## src/rtl/unidade_controle_multiciclo.sv

```systemverilog
// Multicycle RV-style control unit: Moore FSM driving the datapath for lh/sh/beq/R-type/andi.
// Optional macro ILLEGAL_TRAP_EN: unlisted opcodes lock the FSM in TRAP until reset.
module unidade_controle_multiciclo (
  input  logic       clk,
  input  logic       rst_n,
  input  logic [6:0] opcode,
  input  logic       zero,
  input  logic       mem_ready,
  output logic       mem_req,
  output logic       mem_we,
  output logic       i_or_d,
  output logic       pc_write,
  output logic       ir_write,
  output logic       pc_src,
  output logic       reg_write,
  output logic       mem_to_reg,
  output logic       alu_src_a,
  output logic [1:0] alu_src_b,
  output logic [1:0] alu_op,
  output logic [3:0] state,
  output logic       illegal
);

  typedef enum logic [3:0] {
    S_FETCH  = 4'd0,
    S_DECODE = 4'd1,
    S_EXEC_R = 4'd2,
    S_EXEC_I = 4'd3,
    S_ADDR   = 4'd4,
    S_MEM_RD = 4'd5,
    S_MEM_WR = 4'd6,
    S_WB_ALU = 4'd7,
    S_WB_MEM = 4'd8,
    S_BRANCH = 4'd9,
    S_TRAP   = 4'd10
  } state_t;

  localparam logic [6:0] OP_R      = 7'b0110011;
  localparam logic [6:0] OP_I      = 7'b0010011;
  localparam logic [6:0] OP_LOAD   = 7'b0000011;
  localparam logic [6:0] OP_STORE  = 7'b0100011;
  localparam logic [6:0] OP_BRANCH = 7'b1100011;

  state_t cur, nxt;
  logic [10:0] ctrl_q;

  // Packed as {mem_req, mem_we, i_or_d, pc_src, reg_write, mem_to_reg, alu_src_a, alu_src_b, alu_op}
  function automatic logic [10:0] moore_ctrl(input state_t s);
    logic [10:0] c;
    c = '0;
    case (s)
      S_FETCH:  c = {1'b1, 1'b0, 1'b0, 1'b0, 1'b0, 1'b0, 1'b0, 2'b01, 2'b00};
      S_DECODE: c = {1'b0, 1'b0, 1'b0, 1'b0, 1'b0, 1'b0, 1'b0, 2'b10, 2'b00};
      S_EXEC_R: c = {1'b0, 1'b0, 1'b0, 1'b0, 1'b0, 1'b0, 1'b1, 2'b00, 2'b10};
      S_EXEC_I: c = {1'b0, 1'b0, 1'b0, 1'b0, 1'b0, 1'b0, 1'b1, 2'b10, 2'b11};
      S_ADDR:   c = {1'b0, 1'b0, 1'b0, 1'b0, 1'b0, 1'b0, 1'b1, 2'b10, 2'b00};
      S_MEM_RD: c = {1'b1, 1'b0, 1'b1, 1'b0, 1'b0, 1'b0, 1'b0, 2'b00, 2'b00};
      S_MEM_WR: c = {1'b1, 1'b1, 1'b1, 1'b0, 1'b0, 1'b0, 1'b0, 2'b00, 2'b00};
      S_WB_ALU: c = {1'b0, 1'b0, 1'b0, 1'b0, 1'b1, 1'b0, 1'b0, 2'b00, 2'b00};
      S_WB_MEM: c = {1'b0, 1'b0, 1'b0, 1'b0, 1'b1, 1'b1, 1'b0, 2'b00, 2'b00};
      S_BRANCH: c = {1'b0, 1'b0, 1'b0, 1'b1, 1'b0, 1'b0, 1'b1, 2'b00, 2'b01};
      default:  c = '0;
    endcase
    return c;
  endfunction

  always_comb begin
    nxt = cur;
    case (cur)
      S_FETCH:  nxt = mem_ready ? S_DECODE : S_FETCH;
      S_DECODE: begin
        case (opcode)
          OP_R:               nxt = S_EXEC_R;
          OP_I:               nxt = S_EXEC_I;
          OP_LOAD, OP_STORE:  nxt = S_ADDR;
          OP_BRANCH:          nxt = S_BRANCH;
`ifdef ILLEGAL_TRAP_EN
          default:            nxt = S_TRAP;
`else
          default:            nxt = S_FETCH;
`endif
        endcase
      end
      S_EXEC_R: nxt = S_WB_ALU;
      S_EXEC_I: nxt = S_WB_ALU;
      S_ADDR:   nxt = (opcode == OP_LOAD) ? S_MEM_RD : S_MEM_WR;
      S_MEM_RD: nxt = mem_ready ? S_WB_MEM : S_MEM_RD;
      S_MEM_WR: nxt = mem_ready ? S_FETCH : S_MEM_WR;
      S_WB_ALU: nxt = S_FETCH;
      S_WB_MEM: nxt = S_FETCH;
      S_BRANCH: nxt = S_FETCH;
`ifdef ILLEGAL_TRAP_EN
      S_TRAP:   nxt = S_TRAP;
`endif
      default:  nxt = S_FETCH;
    endcase
  end

`ifdef ILLEGAL_TRAP_EN
  logic illegal_q;
`endif

  // Moore outputs are registered from the next state so they change together with the state code
  always_ff @(posedge clk or negedge rst_n) begin
    if (!rst_n) begin
      cur    <= S_FETCH;
      ctrl_q <= moore_ctrl(S_FETCH);
`ifdef ILLEGAL_TRAP_EN
      illegal_q <= 1'b0;
`endif
    end else begin
      cur    <= nxt;
      ctrl_q <= moore_ctrl(nxt);
`ifdef ILLEGAL_TRAP_EN
      illegal_q <= (nxt == S_TRAP);
`endif
    end
  end

  assign {mem_req, mem_we, i_or_d, pc_src, reg_write, mem_to_reg,
          alu_src_a, alu_src_b, alu_op} = ctrl_q;

  // Strobes follow the handshake and the zero flag in the same cycle, suppressed under reset
  assign ir_write = rst_n & (cur == S_FETCH) & mem_ready;
  assign pc_write = rst_n & (((cur == S_FETCH) & mem_ready) | ((cur == S_BRANCH) & zero));
  assign state    = cur;

`ifdef ILLEGAL_TRAP_EN
  assign illegal = illegal_q;
`else
  assign illegal = 1'b0;
`endif

endmodule

```

## config.mk

```make
export PLATFORM = asap7
export DESIGN_NAME = unidade_controle_multiciclo
export DESIGN_NICKNAME = d
export VERILOG_FILES = /design/src/rtl/unidade_controle_multiciclo.sv
export SDC_FILE = /design/constraint.sdc
export NUM_CORES = 1
export LEC_CHECK = 0
export ABC_AREA = 1
export BUFFER_PORTS_ARGS = -buffer_cell BUFx2_ASAP7_75t_R
export CAP_MARGIN = 20
export CORE_MARGIN = 2
export CORE_UTILIZATION = 50
export CORNER = TC
export CTS_BUF_LIST = BUFx16f_ASAP7_75t_R
export DETAILED_ROUTE_END_ITERATION = 10
export PLACE_DENSITY = 0.77
export SLEW_MARGIN = 10
export SYNTH_ARGS = -nofsm -noshare
export SYNTH_HDL_FRONTEND = slang
export SYNTH_SLANG_ARGS = --single-unit
```

## constraint.sdc

```tcl
# times in ps, capacitances in fF
create_clock -name clk -period 342 [get_ports clk]
set_input_delay 17.1 -clock clk [delete_from_list [all_inputs] [get_ports clk]]
set_output_delay 17.1 -clock clk [all_outputs]
set_load 0.5 [all_outputs]
```

==> metrics.md, run 1 <==
| Metric | Value |
|---|---|
| Status | complete, no violations |
| Site row count | 18 |
| Setup Buffers After CTS | 0 |
| I/O Pins | 29 |
| CTS root buf | BUFx16f |
| Cells after Synth | roughly 110 |
| Reg-to-Reg Start | state[1] |
| CORE AREA | 24.9 um2 |
| Min-Delay Path Class | input port to async pin |
| DIE AREA | ~84 um2 |
| Wire length of the first global-routing pass | 446 um |
| Layout overhead on the synthesized area | 34.5% |
| Worst EP required | 359 ps |
| FF+latch count, synth | 15 |
| DRT iter0 DRCs | 15 |
| Clock Tree Buf Depth | 2 |
| Share of post-route cells with drive strength above 1 | 30.3% |
| DPL Wire Length | 220 um |
| Power per cell area | 17100 nW/um2 |
| Skew-Pair Late Insertion Delay | approximately 35 ps |
| YS warnings | 1 |
| # DRC | 0 |
| Drt total wl | 259 um |
| WP data arrival | 281 ps |
| Period utilisation layout | 77.4% |
| Clock sinks | 15 |
| Share of the yosys chip area belonging to registers | a little over two fifths |
| Footprint of the multi-input gates | 5.96 um2 |
| DRT Pass-1 Iters | 2 |
| Netlist cell types | 23 |
| Largest net degree at the start of global routing | 18 |
| RD Place Congestion | 0.472 |
| GRT overflow | 0 |
| Placement Cell Area | 17.0 um2 |
| Design area | 18.1 um2 |
| Compound-Gate Fraction of Synth Area | 7.82% |
| Startpoint types | flip-flop |
| Starting Density | 53.9% |
| Worst-path clk slew | 9 ps |
| MaxCap Viol Count | 0 |
| Setup violations, final | 0 |
| Peak VDD IR | 7.43 mV |
| Element type at the critical path end | flip-flop |
| Fin cells | 188 |
| DR WL/cell | 1.38 um |
| Max Freq | 3.78 GHz |
| Post-Syn Area | around 13 um2 |
| PostCTS Resize Cnt | 0 |
| Reg-to-reg endpoint | ctrl_q[8] |
| Dpl cells | 183 |
| End point of the critical path | ctrl_q[8] |
| Simple-Gate Fraction of Synth Area | 36.6% |
| Num CTS Buffers | 3 |
| Pre-CTS WS | between 70 and 80 ps |
| CTS tree | built |
| Max-slew violations | 0 |
| Final Hold Viols | 0 |
| Clk_skew | 1.14 ps |
| WS Path Type | flip-flop to flip-flop |
| Most common cell after layout, fill and taps aside | INVx1 |
| Actual slew at the worst max-slew pin | roughly 75 ps |
| Htree depth | 1 |
| Most frequent cells in the layout | 31 x INVx1, 28 x BUFx2, 15 x DFFASRHQNx1, 15 x TIEHIx1, 13 x NAND2x1 |
| Via-to-Cell Ratio | roughly 5 |
| Leakage power | 0.0122 uW |
| Detail Route Antenna Nets | 0 |
| Worst reg2reg path depth | 9 |
| Largest family of logic cells by synthesized area | simple AND/OR/NAND/NOR gates |
| Post-route setup TNS | 0 ps |
| Avg Inst Size Synth | 0.125 um2 |
| Register Area | 5.69 um2 |
| Ant. Diodes | 0 |
| Post-CTS Hold Fix Bufs | 1 |
| Total track usage | 4.10% |
| R2r setup slk | 77 ps |
| Worst slew margin | 76.5% |
| DR vias | 930 |
| Number of global-route vias before repair | 920 |
| RSZ-0062 raised after global routing | no |
| Chip height | a little over 9 um |
| Tmin final | approximately 260 ps |
| Worst Setup SP | state[1] |
| Xor/xnor share of the synthesized area | 0% |
| Post-synthesis adder-cell area fraction | 0% |
| IO Port Bufs | 27 |
| Fillers | 142 |
| Final net count | 164 |
| Die Span X | 9.18 um |
| Final WS setup | 77.3 ps |
| Maximum fanout along the worst path | 5 |
## kinds of logic (layout without fill, tap and decap cells)
family,Yosys count,after routing
buffers and inverters,35,66
and+or+nand+nor,45,45
other,2,16
AOI/OAI and AO/OA,10,10
DFF,15,15
## per-layer routing
layer | wire length (um) | part of all wire, % | vias to the layer above | GRT usage, %
M1 | - | - | 384 | -
M2 | 98 | 38 | 479 | 8.24
M3 | 125 | 48 | 55 | 8.00
M4 | 22 | 8.5 | 12 | 1.46
M5 | 12 | 4.6 | 0 | 2.25
M6 | 0 | 0 | 0 | 0
M7 | 0 | 0 | - | 0
## state kept, by name (all words and copies together), names as in the netlist
register / flops
ctrl_q: 11
state: 4
## power breakdown
group,switching [uW],internal (uW),total [uW]
clock network,20.9,61.1,82.0
registers,13.8,63.8,77.6
logic,91.7,57.4,149
total,126,182,309
## worst max-delay path, cell delays in order (launching register included)
cell	delay, ps
DFFASRHQNx1	83
INVx4	19
NOR2x2	18
NAND2x2	22
NOR2x2	18
NAND2x2	19
NAND2x2	12
NOR2x2	22
OAI21x1	19
INVx1	12
## final cells by class
type,count,area share [%]
inverter,34,8.96
clock buffer,3,5.33
tap,36,5.81
timing repair buffer,28,11.3
tie,16,3.87
clock inverter,1,0.242
multi-input combinational,55,33.0
sequential,15,31.5
## worst min-delay path by stage
stage	from	slack, ps	cells past startpoint	to
floorplan	rst_n	-10	0	ctrl_q[10]
global placement	rst_n	28	1	ctrl_q[3]
detailed placement	rst_n	29	1	ctrl_q[8]
CTS	rst_n	6	2	ctrl_q[8]
finish	rst_n	7	2	ctrl_q[8]
global route	rst_n	7	2	ctrl_q[8]
## synthesized netlist by cell type
cell,count,share of area (%)
TIELOx1,1,0.33
NOR2x1,8,5.2
INVx1,30,9.8
DFFASRHQNx1,15,42
AND3x1,1,0.65
AND4x1,1,0.76
AND5x1,1,0.87
NAND3x1,4,4.8
NAND2x1,13,8.5
TIEHIx1,1,0.33
OAI21x1,4,3.5
OR4x1,1,0.76
AO21x1,4,2.6
NAND2x2,4,4.3
OR3x1,2,1.3
INVx2,1,0.43
INVx3,1,0.54
BUFx2,1,0.54
AND2x2,4,2.6
AOI21x1,2,1.7
NOR2x2,3,3.3
INVx4,2,1.3
NOR3x1,3,3.6
## metrics by stage
stage,util (%),hold WS [ps],power [uW]
final,72.5,6.85,309
after global routing,72.5,6.69,321
after CTS,72.5,6.48,311
after detailed placement,68.1,28.8,227
after global placement,68.1,27.6,224
after floorplan,-,-9.57,193
Power figures use the tool's default switching activity.
==> run 2, diff against run 1 <==
- clock period: 342 -> 250 ps (I/O delays scaled with it)
==> run 2 against run 1 <==
  * Global-route usage is 0.15 points higher
  * Largest power group unchanged
  * Final cell count is 4.8% higher
  * The run now ends with negative setup slack unresolved
  * Register-to-register slack worse by 79 ps
  * Total power is 48% higher
  * Routed wire length is 7.3% higher
  * Non-clock buffer count is 9 higher
  * First-iteration DRC count is 13% higher
  * Sequential share of layout area is 1.6 points lower
==> metrics.md, run 2 (synthesis gave the netlist of run 1 again) <==
| Metric | Value |
|---|---|
| Worst EP required | 267 ps (-92 ps) |
| Max Freq | 3.98 GHz (+5.4%) |
| Design area | 19.0 um2 (+5.3%) |
| Total track usage | 4.25% (+0.15 points) |
| Worst Path Buf+Inv | 2 (unchanged) |
| DIE AREA | 84.3 um2 (unchanged) |
| Clock Tree Buf Depth | 2 (unchanged) |
| CP Depth | 9 (unchanged) |
| Htree depth | 1 (unchanged) |
| Violated checks | negative setup slack |
| Share of post-route cells with drive strength above 1 | 34.8% (+4.5 points) |
| Largest register FFs | 11 (unchanged) |
| Dpl cells | 186 (+1.6%) |
| Clk_skew | 1.04 ps (-0.105 ps) |
| IO Port Bufs | 27 (unchanged) |
| Detail Route Antenna Nets | 0 (unchanged) |
| Top reg by flops | ctrl_q |
| Register Area | 5.69 um2 (unchanged) |
| Actual slew at the worst max-slew pin | 77.3 ps (+2.07 ps) |
| Tmin final | 251 ps (-13.5 ps) |
| Number of global-route vias before repair | 1010 (+9.8%) |
| Worst slew margin | 75.8% (-0.65 points) |
| Element type at the critical path end | flip-flop |
| Fillers | 126 (-11%) |
| Starting Density | 53.9% (unchanged) |
| Final WS setup | -1.28 ps (-78.5 ps) |
| Worst reg2reg path depth | 9 (unchanged) |
| Worst-path clk slew | 9 ps (about the same) |
| Via-to-Cell Ratio | 5.10 (+3.1%) |
| CTS tree | built |
| CTS root buf | BUFx16f |
| Placement Cell Area | 17.2 um2 (+1.5%) |
| Most common cell after layout, fill and taps aside | INVx1 |
| Site row count | 18 (unchanged) |
| WS Path Type | flip-flop to flip-flop |
| Largest net degree at the start of global routing | 18 (unchanged) |
| Final net count | 173 (+5.5%) |
| Leakage power | 0.0138 uW (+13%) |
| DR WL/cell | 1.41 um (+2.4%) |
| CP peak stage delay | 79 ps (-4 ps) |
| Power per cell area | 24000 nW/um2 (+41%) |
| Period utilisation layout | 101% (+23 points) |
| Final Hold Viols | 0 (unchanged) |
| DRT Pass-1 Iters | 3 (+1) |
| DRT iter0 DRCs | 17 (+2) |
| Slowest stage cell, crit path | DFFASRHQNx1 |
| Max-slew violations | 0 (unchanged) |
| DR vias | 1005 (+8.1%) |
| RD Place Congestion | 0.471 (-0.21%) |
| DPL Wire Length | 230 um (+4.3%) |
| Fin Hold WS | 1.78 ps (-5.07 ps) |
| Drt total wl | 278 um (+7.3%) |
| WP data arrival | 268 ps (-13 ps) |
| Setup violations, final | 1 (+1) |
| Most frequent cells in the layout | 31 x INVx1, 28 x BUFx2, 15 x DFFASRHQNx1, 15 x TIEHIx1, 13 x NAND2x1 |
| RSZ-0062 raised after global routing | yes |
| Layout overhead on the synthesized area | 41.7% |
| MaxCap Viol Count | 0 (unchanged) |
| # DRC | 0 (unchanged) |
| Peak VDD IR | 11.1 mV (+50%) |
| I/O Pins | 29 (unchanged) |
| Min-Delay Path Class | input port to async pin |
| Num CTS Buffers | 3 (unchanged) |
| Crit-path cells | INVx4 -> NOR2x2 -> NAND2x2 -> NOR2x2 -> NAND2x2 -> NAND2x2 -> NOR2x2 -> OAI21x1 -> INVx1 |
| Wire length of the first global-routing pass | 471 um (+5.6%) |
| Die Span X | 9.18 um (unchanged) |
| GRT overflow | 0 (unchanged) |
| Skew-Pair Late Insertion Delay | 35 ps (about the same) |
| CORE AREA | 24.9 um2 (unchanged) |
| Startpoint types | flip-flop |
| Ant. Diodes | 0 (unchanged) |
| Clock sinks | 15 (unchanged) |
| Maximum fanout along the worst path | 4 (-1) |
| Chip height | 9.18 um (unchanged) |
| Delay-heaviest family, CP | simple AND/OR/NAND/NOR gates |
| Footprint of the multi-input gates | 6.02 um2 (+0.98%) |
| Fin cells | 197 (+4.8%) |
| Status | complete, but fails checks |
==> run 2: cell types whose count changed in the layout (fill, tap and decap cells not counted), sizes merged <==
cell | before | now
BUF | 31 | 40
==> run 2: path summary, 6_finish.rpt <==
kind | start | to | slack, ps
min in group clk | mem_ready | ctrl_q[6] | 5
max | state[1] | ctrl_q[8] | -1
min | rst_n | ctrl_q[8] | 2
max in group asynchronous | rst_n | ctrl_q[10] | 209
min reg2reg | state[3] | ctrl_q[6] | 116
max reg2reg | state[1] | ctrl_q[8] | -1
==> run 2: repair_timing <==
item	in CTS	in global routing
resized for setup	2	0
endpoints found under the setup margin	3	6
hold endpoints to repair	15	0
hold buffers	1	0
pin swaps	2	1
setup buffers	4	2
==> run 2: through the flow <==
step / total power [uW] / worst slack [ps] / utilization, % / TNS (ps)
after floorplan: 265 / -1.08 / - / -1.08
final: 457 / -1.28 / 76.3 / -1.28
after CTS: 459 / -0.181 / 75.6 / -0.181
after global routing: 473 / -12.2 / 76.3 / -41.9
after global placement: 317 / -1.00 / 69.2 / -1.05
after detailed placement: 321 / -8.83 / 69.2 / -26.8
==> run 2: per-layer routing <==
| metal | wire [um] | up-vias | global-route usage, % |
|---|---|---|---|
| M1 | - | 402 | - |
| M2 | 104 | 534 | 8.69 |
| M3 | 142 | 55 | 8.60 |
| M4 | 20 | 14 | 1.18 |
| M5 | 11 | 0 | 2.10 |
| M6 | 0 | 0 | 0 |
| M7 | 0 | - | 0 |
==> run 2: worst reg2reg max path, delay by kind of cell, from the launching register on <==
family | cells | stage delay, ps
AO/OA/AOI/OAI | 1 | 19
buffers and inverters | 2 | 32
flip-flops | 1 | 79
AND/OR/NAND/NOR | 6 | 103
==> run 2: final cells by class <==
class / count / share of cell area, %
clock inverters: 1 / 0.230
flip-flops and latches: 15 / 29.9
tie cells: 16 / 3.68
well taps: 36 / 5.52
clock buffers: 3 / 5.06
repair buffers: 37 / 15.5
inverters: 34 / 8.51
multi-input cells: 55 / 31.6
==> run 2: report_power, final <==
group,switching (uW),leakage (uW),total [uW],internal [uW]
combinational,138,0.00988,242,105
clock,29.3,0.00156,113,83.6
sequential,14.3,0.00234,102,87.2
total,181,0.0138,457,276
